==> src/rtl/alu_sequencer_pkg.sv <==
// ============================================================================
// Module      : alu_sequencer_pkg
// Description : Shared opcodes, FSM state type and default width for the
//               ALU sequencer.
// Revision    : 1.0
// ============================================================================
`default_nettype none

package alu_sequencer_pkg;

    localparam int N_DEFAULT = 4;

    localparam logic [2:0] OP_ADD = 3'b000;
    localparam logic [2:0] OP_SUB = 3'b001;
    localparam logic [2:0] OP_AND = 3'b010;
    localparam logic [2:0] OP_OR  = 3'b011;
    localparam logic [2:0] OP_XOR = 3'b100;
    localparam logic [2:0] OP_LDI = 3'b101;
    localparam logic [2:0] OP_MOV = 3'b110;
    localparam logic [2:0] OP_NOP = 3'b111;

    typedef enum logic [1:0] {
        S_IDLE = 2'd0,
        S_READ = 2'd1,
        S_EXEC = 2'd2,
        S_WB   = 2'd3
    } state_t;

    function automatic logic op_writes(input logic [2:0] op);
        return (op != OP_NOP);
    endfunction

    function automatic logic op_is_arith(input logic [2:0] op);
        return (op == OP_ADD) || (op == OP_SUB);
    endfunction

endpackage

`default_nettype wire

==> src/rtl/alu_nbit.sv <==
// ============================================================================
// Module      : alu_nbit
// Description : Combinational N-bit ALU; carry is carry-out for ADD and
//               borrow for SUB.
// Revision    : 1.0
// ============================================================================
`default_nettype none

module alu_nbit
    import alu_sequencer_pkg::*;
#(
    parameter int N = N_DEFAULT
) (
    input  logic [2:0]   op,
    input  logic [N-1:0] a,
    input  logic [N-1:0] b,
    input  logic [N-1:0] imm,
    output logic [N-1:0] result,
    output logic         carry
);

    logic [N:0] w_sum;

    always_comb begin
        w_sum  = '0;
        result = '0;
        carry  = 1'b0;
        case (op)
            OP_ADD: begin
                w_sum  = {1'b0, a} + {1'b0, b};
                result = w_sum[N-1:0];
                carry  = w_sum[N];
            end
            OP_SUB: begin
                // Top bit of the widened difference is set exactly when a < b.
                w_sum  = {1'b0, a} - {1'b0, b};
                result = w_sum[N-1:0];
                carry  = w_sum[N];
            end
            OP_AND:  result = a & b;
            OP_OR:   result = a | b;
            OP_XOR:  result = a ^ b;
            OP_LDI:  result = imm;
            OP_MOV:  result = a;
            default: result = '0;
        endcase
    end

endmodule

`default_nettype wire

==> src/rtl/alu_sequencer.sv <==
// ============================================================================
// Module      : alu_sequencer
// Description : Four-state (IDLE/READ/EXEC/WB) sequencer driving an external
//               two-entry register file through one ALU operation at a time.
// Revision    : 1.0
// ============================================================================
`default_nettype none

module alu_sequencer
    import alu_sequencer_pkg::*;
#(
    parameter int N = N_DEFAULT
) (
    input  logic         clk,
    input  logic         rst,
    input  logic         op_valid,
    output logic         op_ready,
    input  logic [2:0]   op_code,
    input  logic         op_sa,
    input  logic         op_sb,
    input  logic         op_da,
    input  logic [N-1:0] op_imm,
    output logic         SA,
    output logic         SB,
    input  logic [N-1:0] A,
    input  logic [N-1:0] B,
    output logic [N-1:0] D,
    output logic         DA,
    output logic         W,
    output logic         done,
    output logic         carry,
    output logic         zero
);

    state_t       r_state;
    state_t       w_next;
    logic [2:0]   r_code;
    logic         r_sa;
    logic         r_sb;
    logic         r_da;
    logic [N-1:0] r_imm;
    logic [N-1:0] r_a;
    logic [N-1:0] r_b;
    logic [N-1:0] r_res;
    logic         r_carry;
    logic         r_zero;
    logic [N-1:0] w_res;
    logic         w_carry;
    logic         w_accept;

    assign w_accept = op_valid && (r_state == S_IDLE);

    always_ff @(posedge clk or negedge rst) begin
        if (!rst) begin
            r_state <= S_IDLE;
        end else begin
            r_state <= w_next;
        end
    end

    always_comb begin
        w_next = r_state;
        case (r_state)
            S_IDLE:  if (w_accept) w_next = S_READ;
            S_READ:  w_next = S_EXEC;
            S_EXEC:  w_next = S_WB;
            S_WB:    w_next = S_IDLE;
            default: w_next = S_IDLE;
        endcase
    end

    // Captured fields only change on accept, so SA/SB naturally hold their
    // last value through WB and IDLE.
    always_ff @(posedge clk or negedge rst) begin
        if (!rst) begin
            r_code <= OP_ADD;
            r_sa   <= 1'b0;
            r_sb   <= 1'b0;
            r_da   <= 1'b0;
            r_imm  <= '0;
        end else if (w_accept) begin
            r_code <= op_code;
            r_sa   <= op_sa;
            r_sb   <= op_sb;
            r_da   <= op_da;
            r_imm  <= op_imm;
        end
    end

    always_ff @(posedge clk or negedge rst) begin
        if (!rst) begin
            r_a     <= '0;
            r_b     <= '0;
            r_res   <= '0;
            r_carry <= 1'b0;
            r_zero  <= 1'b0;
        end else begin
            if (r_state == S_READ) begin
                r_a <= A;
                r_b <= B;
            end
            if (r_state == S_EXEC && op_writes(r_code)) begin
                r_res  <= w_res;
                r_zero <= (w_res == '0);
                if (op_is_arith(r_code)) begin
                    r_carry <= w_carry;
                end
            end
        end
    end

    alu_nbit #(
        .N(N)
    ) u_alu (
        .op     (r_code),
        .a      (r_a),
        .b      (r_b),
        .imm    (r_imm),
        .result (w_res),
        .carry  (w_carry)
    );

    // W and done decode straight from state so an asynchronous reset drops
    // them immediately.
    assign op_ready = (r_state == S_IDLE);
    assign SA       = r_sa;
    assign SB       = r_sb;
    assign DA       = r_da;
    assign D        = r_res;
    assign W        = (r_state == S_WB) && op_writes(r_code);
    assign done     = (r_state == S_WB);
    assign carry    = r_carry;
    assign zero     = r_zero;

endmodule

`default_nettype wire

==> config.mk <==
export PLATFORM = ihp-sg13g2
export DESIGN_NAME = alu_sequencer
export DESIGN_NICKNAME = d
export VERILOG_FILES = /design/src/rtl/alu_sequencer_pkg.sv /design/src/rtl/alu_nbit.sv /design/src/rtl/alu_sequencer.sv
export SDC_FILE = /design/constraint.sdc
export NUM_CORES = 1
export LEC_CHECK = 0
export ABC_CLOCK_PERIOD_IN_PS = 1200
export BUFFER_PORTS_ARGS = -buffer_cell sg13g2_buf_1
export CORE_MARGIN = 17
export CORE_UTILIZATION = 51
export CTS_CLUSTER_SIZE = 8
export DETAILED_ROUTE_END_ITERATION = 10
export PLACE_DENSITY = 0.84
export SLEW_MARGIN = 30
export SYNTH_ARGS = -nofsm -noshare
export SYNTH_HDL_FRONTEND = slang
export SYNTH_SLANG_ARGS = --single-unit
==> constraint.sdc <==
create_clock -name clk -period 1.2 [get_ports clk]
set_clock_uncertainty 0.1 [all_clocks]
set_input_delay 0.06 -clock clk [delete_from_list [all_inputs] [get_ports clk]]
set_output_delay 0.06 -clock clk [all_outputs]
set_load 0.05 [all_outputs]
* Word-level counts from Yosys, hierarchy flattened
Index checks and enable logic that the tools add are counted.
** Word-level totals
- Output and inout port bits :: 12
- Logic and storage cells :: 39
- Input port bits :: 21
- Flip-flop bits (word level) :: 26
** Operators by class
- Equality and inequality tests :: 11
- Multiplexer cells :: 4
- Bitwise operators :: 3
- Add/subtract/negate cells :: 2
- Reductions and logical operators :: 8
** Operators with widths (count)
- case mux 4 bit (7 select lines) :: 1
- == test 3 bit, second input constant :: 3
- case mux 2 bit (4 select lines) :: 1
- == test 3 x 2 -> 1 bit, second input constant :: 2
- adder 4 x 4 -> 5 bit :: 1
- subtractor 4 x 4 -> 5 bit :: 1
- AND 4 bit :: 1
- == test 2 bit, second input constant :: 2
- zero test 4 bit :: 1
- OR 4 bit :: 1
- XOR 4 bit :: 1
- == test 3 x 1 -> 1 bit, second input constant :: 1
- logical AND 1 bit :: 3
- zero test 3 bit :: 1
- inequality test 3 bit, second input constant :: 1
- == test 2 x 1 -> 1 bit, second input constant :: 1
- zero test 2 bit :: 1
- 2-to-1 mux 2 bit :: 1
- inequality test 2 x 1 -> 1 bit, second input constant :: 1
- case mux 1 bit (2 select lines) :: 1
- AND reduction 2 bit :: 1
- logical OR 1 bit :: 1

* Logic depth before layout (Yosys ltp)
Gate-level depths: netlist of the first run.
- Depth in word-level cells :: 4
- Depth in mapped cells :: 8
- Mapped depth without buffers :: 6

* Cells and area by module
From an unflattened synthesis of the first run, not the netlist that was laid out.
** Unflattened totals
- Cell total of the unflattened synthesis :: 176
- Area, all modules :: 3022.6 um^2
** Modules (own cells, without submodules)
- alu_sequencer :: seq. area each 1273.7 um^2, area each 1888.8 um^2, times used 1, cells an instance 66
- alu_nbit :: seq. area each 0.0 um^2, area each 1133.8 um^2, times used 1, cells an instance 110

* Least setup slack after synthesis of the first run
Ideal clock, no wire load.
- Path kind :: register to register
- Start point :: reg r_state[0]
- End point :: reg r_da (netlist: DA)
- Data required time :: 0.979 ns
- Setup time :: 0.121 ns
- Path slack :: -0.025 ns
- Cell stages (with the launch flop) :: 5
- Clock period less this slack :: 1.225 ns
- Path buffers :: 1
- Arrival :: 1.004 ns
- Cell sequence :: dfrbpq_1 nor2_1 nand2_1 buf_1 mux2_1
** On the way
- Cells in the longest elaborated chain, start to end :: 2
** Ends and longest elaborated chain
- from (decl) :: line alu_sequencer.sv:35 : state_t r_state;
- from (signal assigned) :: line alu_sequencer.sv:57 : r_state <= w_next;
- zero test 2 bit
- via op_ready :: line alu_sequencer.sv:17 : output logic op_ready,
- logical AND 1 bit :: line alu_sequencer.sv:51 : assign w_accept = op_valid && (r_state == S_IDLE);
- to (signal assigned) :: line alu_sequencer.sv:85 : r_da <= op_da;
- to (decl) :: line alu_sequencer.sv:40 : logic r_da;
The timed path passes the listed nets, and every way through them passes these cells.
A chain may end at the register's enable or synchronous reset.

* Final worst setup path of the first run
- Start point :: reg r_b[2]
- End point :: reg r_zero (netlist: zero)
** On the way
- Cells in the longest elaborated chain, start to end :: 3
- Elaborated cells on any way between the ends :: 7
- Those cells by class :: 2 x add/sub; 1 x mux; 3 x bitwise; 1 x reduce/logical
** Ends and longest elaborated chain
- from (decl) :: line alu_sequencer.sv:43 : logic [N-1:0] r_b;
- from (signal assigned) :: line alu_sequencer.sv:93 : r_b <= '0;
- from (signal assigned) :: line alu_sequencer.sv:100 : r_b <= B;
- subtractor 4 x 4 -> 5 bit (tied with other cells) :: line alu_nbit.sv:36 : w_sum = {1'b0, a} - {1'b0, b};
- case mux 4 bit (7 select lines) (*) :: line alu_nbit.sv:28 : case (op)
- zero test 4 bit (*) :: line alu_sequencer.sv:104 : r_zero <= (w_res == '0);
- to (signal assigned) :: line alu_sequencer.sv:104
- to (decl) :: line alu_sequencer.sv:46 : logic r_zero;
Mark *: on every way between the ends. The rest lies on a longest branch, timed or not.

==> flow_metrics.env, run 1 <==
export IMPL_cts_tree="built"
export IMPL_maxCapViolCount=0
export IMPL_dr_wl_metal3_um=2320
export IMPL_synthesis_nets=205
export IMPL_fmax_mhz=802
export IMPL_avgSynthCellArea_um2=16.1
export IMPL_die_area_um2=12100
export IMPL_synth_comb_area_leader="simple AND/OR/NAND/NOR gates"
export IMPL_antenna_found_initial=0
export IMPL_diodes=0
export IMPL_routed_wl_um=6310
export IMPL_finalWorstSetupSlack_ns=-0.0468
export IMPL_htreeDepth=2
export IMPL_drive_gt1_share_pct=11.3
export IMPL_dieHeight_um=110
export IMPL_synth_seq_area_share_pct=43.1
export IMPL_synthMuxAreaShare_pct=9.21
export IMPL_crit_type="reg -> reg"
export IMPL_grt_pass1_wl_um=10500
export IMPL_drv_fanout=0
export IMPL_ctsLongestPathBuffers=2
export IMPL_seqCellArea_um2=1290
export IMPL_tns_ns=-0.0861
export IMPL_drv_slew=0
export IMPL_tightest_slew_ns=0.242
export IMPL_numCtsBuffers=5
export IMPL_violations="setup timing"
export IMPL_synth_simple_gate_area_share_pct=20.9
export IMPL_finalHoldViolCount=0
export IMPL_netlist_top_cells_area="dfrbpq_1, mux2_1, o21ai_1"
export IMPL_vias=1652
export IMPL_timing_slew_headroom_pct=90.3
export IMPL_synth_main_ff_cell="dfrbpq_1"
export IMPL_tap_cells=0
export IMPL_reg2regPathDepth=7
export IMPL_r2r_start="r_b[2]$_DFFE_PN0P_"
export IMPL_cp_start_kind="flop"
export IMPL_crit_required_ns=1.17
export IMPL_hpwl_um=4520
export IMPL_cp_arrival_ns=1.22
export IMPL_area_delta_synth_final_pct=30.3
export IMPL_cts_root_buffer="buf_4"
export IMPL_clk_latency_ns=0.20
export IMPL_fill_cells=269
export IMPL_finalNetCount=296
export IMPL_drc=0
export IMPL_vdd_drop_max_uv=11200
export IMPL_place_gp_congestion=0.479
export IMPL_finalCriticalPeriod_ns=1.25
export IMPL_finalSetupViolations=3
export IMPL_start_util_pct=54.6
export IMPL_avgRoutedWirePerCell_um=22.9
export IMPL_static_leakage_power_nw=124
export IMPL_io_pins=33
export IMPL_p_per_area_nw_per_um2=1300
export IMPL_synth_area_um2=2950
export IMPL_r2r_slack_ns=-0.05
export IMPL_finalCritPeriodShare_pct=104
export IMPL_clk_pin_slew_ns=0.05
export IMPL_multiInputGateArea_um2=1440
export IMPL_highest_layer="Metal4"
export IMPL_power_total_w=0.00501
export IMPL_synth_top_cell_by_area="dfrbpq_1"
export IMPL_fp_dieW_um=110
export IMPL_synth_seq_cells=26
export IMPL_synth_compound_area_share_pct=14.5
export IMPL_core_area_um2=5410
export IMPL_cts_sinks=26
export IMPL_rr_endpoint="zero$_DFFE_PN0P_"
export IMPL_crit_path_end_kind="flop"
export IMPL_synth_distinct_cells=30
export IMPL_hold_path_class="in -> async"
export IMPL_metal4_wirelength_um=394
export IMPL_rsz0062_at_grt="yes"
export IMPL_ant_nets=0
export IMPL_grt_pass1_vias=1640
export IMPL_yosysTopAreaCellShare_pct=43.1
export IMPL_grt_overflow=0
export IMPL_io_buffers=32
export IMPL_synthCells=184
export IMPL_viasPerCell=6.01
export IMPL_row_count=19
export IMPL_routedLengthmetal2_um=3590
export IMPL_yosysWarnings=1
export IMPL_first_iter_violations=178
export IMPL_drt_pass1_iter_count=4
export IMPL_grt_usage_pct=7.76
export IMPL_synth_xor_area_share_pct=2.95
export IMPL_grt_start_max_net_pins=9
export IMPL_crit_fanout=7
export IMPL_status="complete, but fails checks"
cell type report:
class                      count  area share, %
clock buffer                   5           1.89
clock inverter                 2          0.283
inverter                      10           1.41
multi-input combinational    134           37.3
sequential                    26           33.4
timing repair buffer          98           25.7
critical path, stage by stage, from the launching register on:
cell and delay, ns:
dfrbpq_2 0.21, buf_1 0.08, and2_1 0.07, a221oi_1 0.14, o21ai_1 0.09, a221oi_1 0.20
nand3_1 0.12, o21ai_1 0.10
placed cells by master, fill, tap and decap left out:
cell            n
a21o_1          1
a21oi_1         8
a21oi_2         1
a221oi_1        6
a22oi_1         6
and2_1          7
and4_1          1
buf_1          67
buf_2           5
buf_4           7
buf_8           5
dfrbpq_1       19
dfrbpq_2        7
dlygate4sd3_1  19
inv_1          12
mux2_1         15
nand2_1        15
nand2_2         1
nand2b_1        4
nand2b_2        1
nand3_1         5
nand3b_1        1
nand4_1         2
nor2_1         14
nor2_2          1
nor2b_1         6
nor2b_2         1
nor3_1          3
nor3_2          2
nor4_1          1
o21ai_1        20
or2_1           4
or3_1           1
or4_1           1
xnor2_1         2
xor2_1          4
cells by family (layout without fill, tap and decap cells):
logic type	count (synthesis)	count (layout)
simple gates	71	71
compound gates	42	42
flops	26	26
buf+inv	24	115
mux	15	15
xor+xnor	6	6
worst max path at each step:
stage / start / to / slack, ns / cells after the start
after floorplan: r_a[0]$_DFFE_PN0P_ / D[3]$_DFFE_PN0P_ / 0.0001 / 7
after global placement: r_b[2]$_DFFE_PN0P_ / zero$_DFFE_PN0P_ / -0.03 / 7
after detailed placement: r_b[2]$_DFFE_PN0P_ / zero$_DFFE_PN0P_ / -0.07 / 7
after CTS: r_b[2]$_DFFE_PN0P_ / zero$_DFFE_PN0P_ / -0.04 / 7
after global routing: r_b[2]$_DFFE_PN0P_ / zero$_DFFE_PN0P_ / -0.13 / 7
final: r_b[2]$_DFFE_PN0P_ / zero$_DFFE_PN0P_ / -0.05 / 7
repair_timing:
item	in CTS	in global routing
pin swaps	4	6
setup buffers	1	3
endpoints found under the hold margin	19	0
gates cloned	0	0
setup endpoints to repair	6	7
hold buffers	19	0
gates resized for setup	9	9
registers in the layout (all words and copies together), names as in the netlist:
register and count:
DA 1, SB 1, SA 1, D 4, r_state 2, r_b 4, carry 1, zero 1
r_code 3, r_imm 4, r_a 4
Yosys cell counts (5+ instances only):
cell and count:
dfrbpq_1 26, o21ai_1 20, nand2_1 16, mux2_1 15
nor2_1 15, inv_1 10, a21oi_1 9, and2_1 7
nor2b_1 7, a221oi_1 6, a22oi_1 6, buf_4 6
nand3_1 5, nor3_1 5
per-stage QoR:
step / std cells / setup slack, ns / util (%) / area (µm²) / hold WS (ns)
4_1_cts: 272 / -0.0368 / 69.9 / 3780 / 0.111
2_1_floorplan: 184 / 0.0000984 / - / 2960 / 0.0556
3_3_place_gp: 245 / -0.0304 / 61.9 / 3350 / 0.118
6_report: 275 / -0.0468 / 71.1 / 3850 / 0.116
3_5_place_dp: 245 / -0.0715 / 61.9 / 3350 / 0.121
5_1_grt: 275 / -0.127 / 71.1 / 3850 / 0.123
where the power goes:
part / switching [W] / internal [W]
Combinational: 0.00139 / 0.00121
Sequential: 0.000283 / 0.00179
Clock: 0.000183 / 0.000159
Total: 0.00185 / 0.00316
per-layer routing:
layer	global-route usage, %	vias up
Metal5	0	-
Metal4	0.752	0
Metal3	9.70	63
Metal2	22.4	753
Metal1	-	836
Power figures use the tool's default switching activity.
==> run 2: changes to the inputs <==
--- a/config.mk
+++ b/config.mk
@@ -12,6 +12,7 @@
 export CTS_CLUSTER_SIZE = 8
 export DETAILED_ROUTE_END_ITERATION = 10
 export PLACE_DENSITY = 0.84
+export SKIP_CTS_REPAIR_TIMING = 1
 export SLEW_MARGIN = 30
 export SYNTH_ARGS = -nofsm -noshare
 export SYNTH_HDL_FRONTEND = slang
==> flow_metrics.env, run 2 (synthesis results as in run 1) <==
export IMPL_status="complete, but fails checks"
export IMPL_violations="setup timing"
export IMPL_tns_ns=-0.136
export IMPL_cp_slowest_stage_delay_ns=0.26
export IMPL_sequentialPowerShare_pct=41.0
export IMPL_finalNetCount=298
export IMPL_antenna_found_initial=0
export IMPL_final_cells=277
export IMPL_drv_fanout=0
export IMPL_ctsLongestPathBuffers=2
export IMPL_ant_nets=0
export IMPL_io_pins=33
export IMPL_tightest_slew_ns=0.242
export IMPL_diodes=0
export IMPL_clk_pin_slew_ns=0.05
export IMPL_clk_latency_ns=0.19
export IMPL_crit_fanout=8
export IMPL_timing_slew_headroom_pct=90.4
export IMPL_dpl_cell_count=245
export IMPL_grt_pass1_vias=1549
export IMPL_tap_cells=0
export IMPL_p_per_area_nw_per_um2=1310
export IMPL_maxCapViolCount=0
export IMPL_cts_root_buffer="buf_4"
export IMPL_rsz0062_at_grt="yes"
export IMPL_p_clk_share_pct=6.8
export IMPL_htreeDepth=2
export IMPL_drive_gt1_share_pct=12.3
export IMPL_final_cell_mix="buf_1, o21ai_1, dfrbpq_1, dlygate4sd3_1, nand2_1"
export IMPL_finalSetupViolations=2
export IMPL_pwr_share_comb_pct=52.2
export IMPL_crit_required_ns=1.18
export IMPL_start_util_pct=54.6
export IMPL_cp_start_kind="flop"
export IMPL_switching_share_pct=37.3
export IMPL_fp_dieW_um=110
export IMPL_drt_pass1_iter_count=4
export IMPL_grt_start_max_net_pins=9
export IMPL_crit_path_top_delay_cell="dfrbpq_2"
export IMPL_vias=1678
export IMPL_fill_cells=265
export IMPL_io_buffers=32
export IMPL_intPower_w=0.00318
export IMPL_drc=0
export IMPL_hpwl_um=4520
export IMPL_finalCriticalPeriod_ns=1.27
export IMPL_path_buf_inv=1
export IMPL_grt_usage_pct=6.97
export IMPL_avgRoutedWirePerCell_um=23.3
export IMPL_hold_path_class="in -> async"
export IMPL_area_delta_synth_final_pct=31.3
export IMPL_crit_type="reg -> reg"
export IMPL_routed_wl_um=6450
export IMPL_cp_arrival_ns=1.25
export IMPL_finalWorstSetupSlack_ns=-0.0700
export IMPL_post_place_ws_ns=-0.0715
export IMPL_core_area_um2=5410
export IMPL_die_area_um2=12100
export IMPL_finalCritPeriodShare_pct=106
export IMPL_dieHeight_um=110
export IMPL_row_count=19
export IMPL_final_common_cell="buf_1"
export IMPL_vdd_drop_max_uv=12200
export IMPL_place_gp_congestion=0.479
export IMPL_crit_path_end_kind="flop"
export IMPL_cts_sinks=26
export IMPL_crit_chain="buf_8, a21oi_1, o21ai_1, nand4_1, and4_1, or3_1, mux2_1"
export IMPL_numCtsBuffers=5
export IMPL_first_iter_violations=161
export IMPL_static_leakage_power_nw=122
export IMPL_grt_overflow=0
export IMPL_drv_slew=0
export IMPL_fmax_mhz=787
export IMPL_crit_family="simple AND/OR/NAND/NOR gates"
export IMPL_cts_tree="built"
export IMPL_viasPerCell=6.06
export IMPL_power_total_w=0.00507
export IMPL_finalHoldViolCount=0
export IMPL_power_switching_w=0.00189
export IMPL_grt_pass1_wl_um=9530
## run 2: cell types whose count changed in the layout (fill, tap and decap cells not counted), sizes merged
cell / change
buf: +2
## run 2: final timing paths
path | startpoint | to | slack (ns) | cells after the start
worst max register to register | r_code[0]$_DFFE_PN0P_ | D[3]$_DFFE_PN0P_ | -0.07 | 7
max in group asynchronous | rst | r_b[1]$_DFFE_PN0P_ | 0.60 | 2
worst max-delay path | r_code[0]$_DFFE_PN0P_ | D[3]$_DFFE_PN0P_ | -0.07 | 7
min in group clk | D[0]$_DFFE_PN0P_ | D[0]$_DFFE_PN0P_ | 0.19 | 2
worst min-delay path | rst | r_code[2]$_DFFE_PN0P_ | 0.10 | 1
worst min register to register | D[0]$_DFFE_PN0P_ | D[0]$_DFFE_PN0P_ | 0.19 | 2
## run 2: power groups by stage
| stage | Clock [W] | Combinational (W) | Sequential, W |
|---|---|---|---|
| 6_report | 0.000344 | 0.00265 | 0.00207 |
| 4_1_cts | 0.000350 | 0.00241 | 0.00204 |
| 3_5_place_dp | 0 | 0.00239 | 0.00205 |
| 3_3_place_gp | 0 | 0.00233 | 0.00203 |
| 5_1_grt | 0.000388 | 0.00288 | 0.00212 |
| 2_1_floorplan | 0 | 0.00173 | 0.00213 |
## run 2: worst reg2reg max path: cells and delay by family, from the launching register on
kind                   cells  stage delay, ns
and+or+nand+nor            3            0.40
AOI/OAI and AO/OA          2            0.18
buffers and inverters      1            0.10
DFF                        1            0.26
muxes                      1            0.11
## run 2: cell type report
type	instances	area, µm²	area share (%)
multi-input cells	134	1450	37.3
flip-flops and latches	26	1290	33.2
repair buffers	100	1010	25.9
clock buffers	5	72.6	1.87
inverters	10	56.2	1.45
clock inverters	2	10.9	0.281
## run 2: through the flow
stage                     utilization (%)  hold WS [ns]  instance area [µm²]
after global routing                 71.6         0.120                 3880
after floorplan                         -        0.0556                 2960
after global placement               61.9         0.118                 3350
after detailed placement             61.9         0.121                 3350
after CTS                            63.4       -0.0868                 3430
final                                71.6         0.102                 3880
## run 2: layer usage
| metal | vias to the layer above | wire length (µm) | GRT usage [%] |
|---|---|---|---|
| Metal5 | - | 26 | 0 |
| Metal4 | 3 | 483 | 0.713 |
| Metal3 | 68 | 2400 | 9.20 |
| Metal2 | 763 | 3530 | 19.4 |
| Metal1 | 844 | - | - |
==> run 3: changes to the inputs <==
--- a/config.mk
+++ b/config.mk
@@ -5,13 +5,13 @@
 export SDC_FILE = /design/constraint.sdc
 export NUM_CORES = 1
 export LEC_CHECK = 0
-export ABC_CLOCK_PERIOD_IN_PS = 1200
 export BUFFER_PORTS_ARGS = -buffer_cell sg13g2_buf_1
+export CORE_ASPECT_RATIO = 0.9
 export CORE_MARGIN = 17
-export CORE_UTILIZATION = 51
+export CORE_UTILIZATION = 56
 export CTS_CLUSTER_SIZE = 8
 export DETAILED_ROUTE_END_ITERATION = 10
-export PLACE_DENSITY = 0.84
+export PLACE_DENSITY = 0.87
 export SKIP_CTS_REPAIR_TIMING = 1
 export SLEW_MARGIN = 30
 export SYNTH_ARGS = -nofsm -noshare
==> constraint.sdc (replaced) <==
create_clock -name clk -period 1.3 [get_ports clk]
set_clock_uncertainty 0.1 [all_clocks]
set_input_delay 0.065 -clock clk [delete_from_list [all_inputs] [get_ports clk]]
set_output_delay 0.065 -clock clk [all_outputs]
set_load 0.05 [all_outputs]
==> flow_metrics.env, run 3 (synthesis results as in run 1) <==
export IMPL_tightest_slew_ns=0.351
export IMPL_crit_start="r_code[1]$_DFFE_PN0P_"
export IMPL_grt_overflow=0
export IMPL_start_util_pct=60.6
export IMPL_final_common_cell="buf_1"
export IMPL_cts_sinks=26
export IMPL_drv_slew=0
export IMPL_diodes=0
export IMPL_rsz0062_at_grt="yes"
export IMPL_area_delta_synth_final_pct=25.4
export IMPL_timing_slew_headroom_pct=86.0
export IMPL_r2r_slack_ns=0.02
export IMPL_grt_usage_pct=7.04
export IMPL_status="finished, final reports clean"
export IMPL_r2r_start="r_code[1]$_DFFE_PN0P_"
export IMPL_cts_tree="built"
export IMPL_drc=0
export IMPL_first_iter_violations=243
export IMPL_fill_cells=204
export IMPL_row_count=17
export IMPL_clk_pin_slew_ns=0.05
export IMPL_clk_latency_ns=0.20
export IMPL_finalNetCount=287
export IMPL_power_total_w=0.00449
export IMPL_cp_arrival_ns=1.24
export IMPL_io_pins=33
export IMPL_vdd_drop_max_uv=10000
export IMPL_routed_wl_um=6190
export IMPL_die_area_um2=11400
export IMPL_crit_path_end_kind="flop"
export IMPL_reg2regPathDepth=6
export IMPL_ctsLongestPathBuffers=2
export IMPL_crit_path_top_delay_cell="dfrbpq_2"
export IMPL_grt_pass1_vias=1510
export IMPL_vias=1572
export IMPL_dpl_cell_count=236
export IMPL_crit_fanout=8
export IMPL_dieHeight_um=103
export IMPL_final_cells=266
export IMPL_htreeDepth=2
export IMPL_hpwl_um=4270
export IMPL_ant_nets=0
export IMPL_finalCriticalPeriod_ns=1.28
export IMPL_tap_cells=0
export IMPL_viasPerCell=5.91
export IMPL_fp_dieW_um=111
export IMPL_finalWorstSetupSlack_ns=0.0213
export IMPL_maxCapViolCount=0
export IMPL_hold_path_class="in -> async"
export IMPL_crit_type="reg -> reg"
export IMPL_cp_slowest_stage_delay_ns=0.23
export IMPL_static_leakage_power_nw=100
export IMPL_tns_ns=0
export IMPL_drive_gt1_share_pct=9.77
export IMPL_drv_fanout=0
export IMPL_grt_start_max_net_pins=9
export IMPL_finalHoldViolCount=0
export IMPL_crit_required_ns=1.26
export IMPL_avgRoutedWirePerCell_um=23.3
export IMPL_hold_ws_ns=0.0536
export IMPL_drt_pass1_iter_count=4
export IMPL_final_cell_mix="buf_1, o21ai_1, dfrbpq_1, dlygate4sd3_1, nand2_1"
export IMPL_cp_start_kind="flop"
export IMPL_finalSetupViolations=0
export IMPL_finalCritPeriodShare_pct=98.4
export IMPL_place_gp_congestion=0.486
export IMPL_io_buffers=32
export IMPL_numCtsBuffers=5
export IMPL_crit_chain="buf_2, a221oi_1, o21ai_1, a221oi_1, nand3_1, o21ai_1"
export IMPL_fmax_mhz=782
export IMPL_post_place_ws_ns=-0.0554
export IMPL_grt_pass1_wl_um=9060
export IMPL_core_area_um2=4870
export IMPL_p_per_area_nw_per_um2=1210
export IMPL_cts_root_buffer="buf_4"
export IMPL_antenna_found_initial=0
[run 3: worst max-delay path: cells and delay by family (launching register included)]
kind / cells / cell delay (ns)
buffers and inverters: 1 / 0.13
flip-flops: 1 / 0.23
AO/OA/AOI/OAI: 4 / 0.57
AND/OR/NAND/NOR: 1 / 0.12
[run 3: report_power, final]
group	switching (W)	internal, W	total, W
registers	0.000261	0.00165	0.00191
logic	0.00126	0.000983	0.00225
clock network	0.000181	0.000147	0.000328
[run 3: layer usage]
layer	up-vias	routed length, µm	track usage (%)
Metal5	-	24	0
Metal4	2	418	0.294
Metal2	686	3510	19.2
Metal1	818	-	-
Metal3	66	2240	9.90
[run 3: worst paths after layout]
path	endpoint
max in group asynchronous	D[3]$_DFFE_PN0P_
min in group clk	D[1]$_DFFE_PN0P_
worst min register to register	D[1]$_DFFE_PN0P_
worst max register to register	zero$_DFFE_PN0P_
worst max-delay path	zero$_DFFE_PN0P_
worst min-delay path	r_code[1]$_DFFE_PN0P_
[run 3: area by class of cell]
type                    instances  area (µm²)  area share (%)
clock buffers                   5        72.6            1.96
clock inverters                 2        10.9           0.294
inverters                      10        56.2            1.52
multi-input cells             134        1420            38.2
repair buffers                 89         862            23.3
flip-flops and latches         26        1290            34.7
[run 3: per-stage QoR]
| stage | cell area, µm² | utilization [%] |
|---|---|---|
| after floorplan | 2950 | - |
| after global placement | 3240 | 66.4 |
| after detailed placement | 3240 | 66.4 |
| after CTS | 3320 | 68.1 |
| after global routing | 3710 | 76.0 |
| final | 3710 | 76.0 |
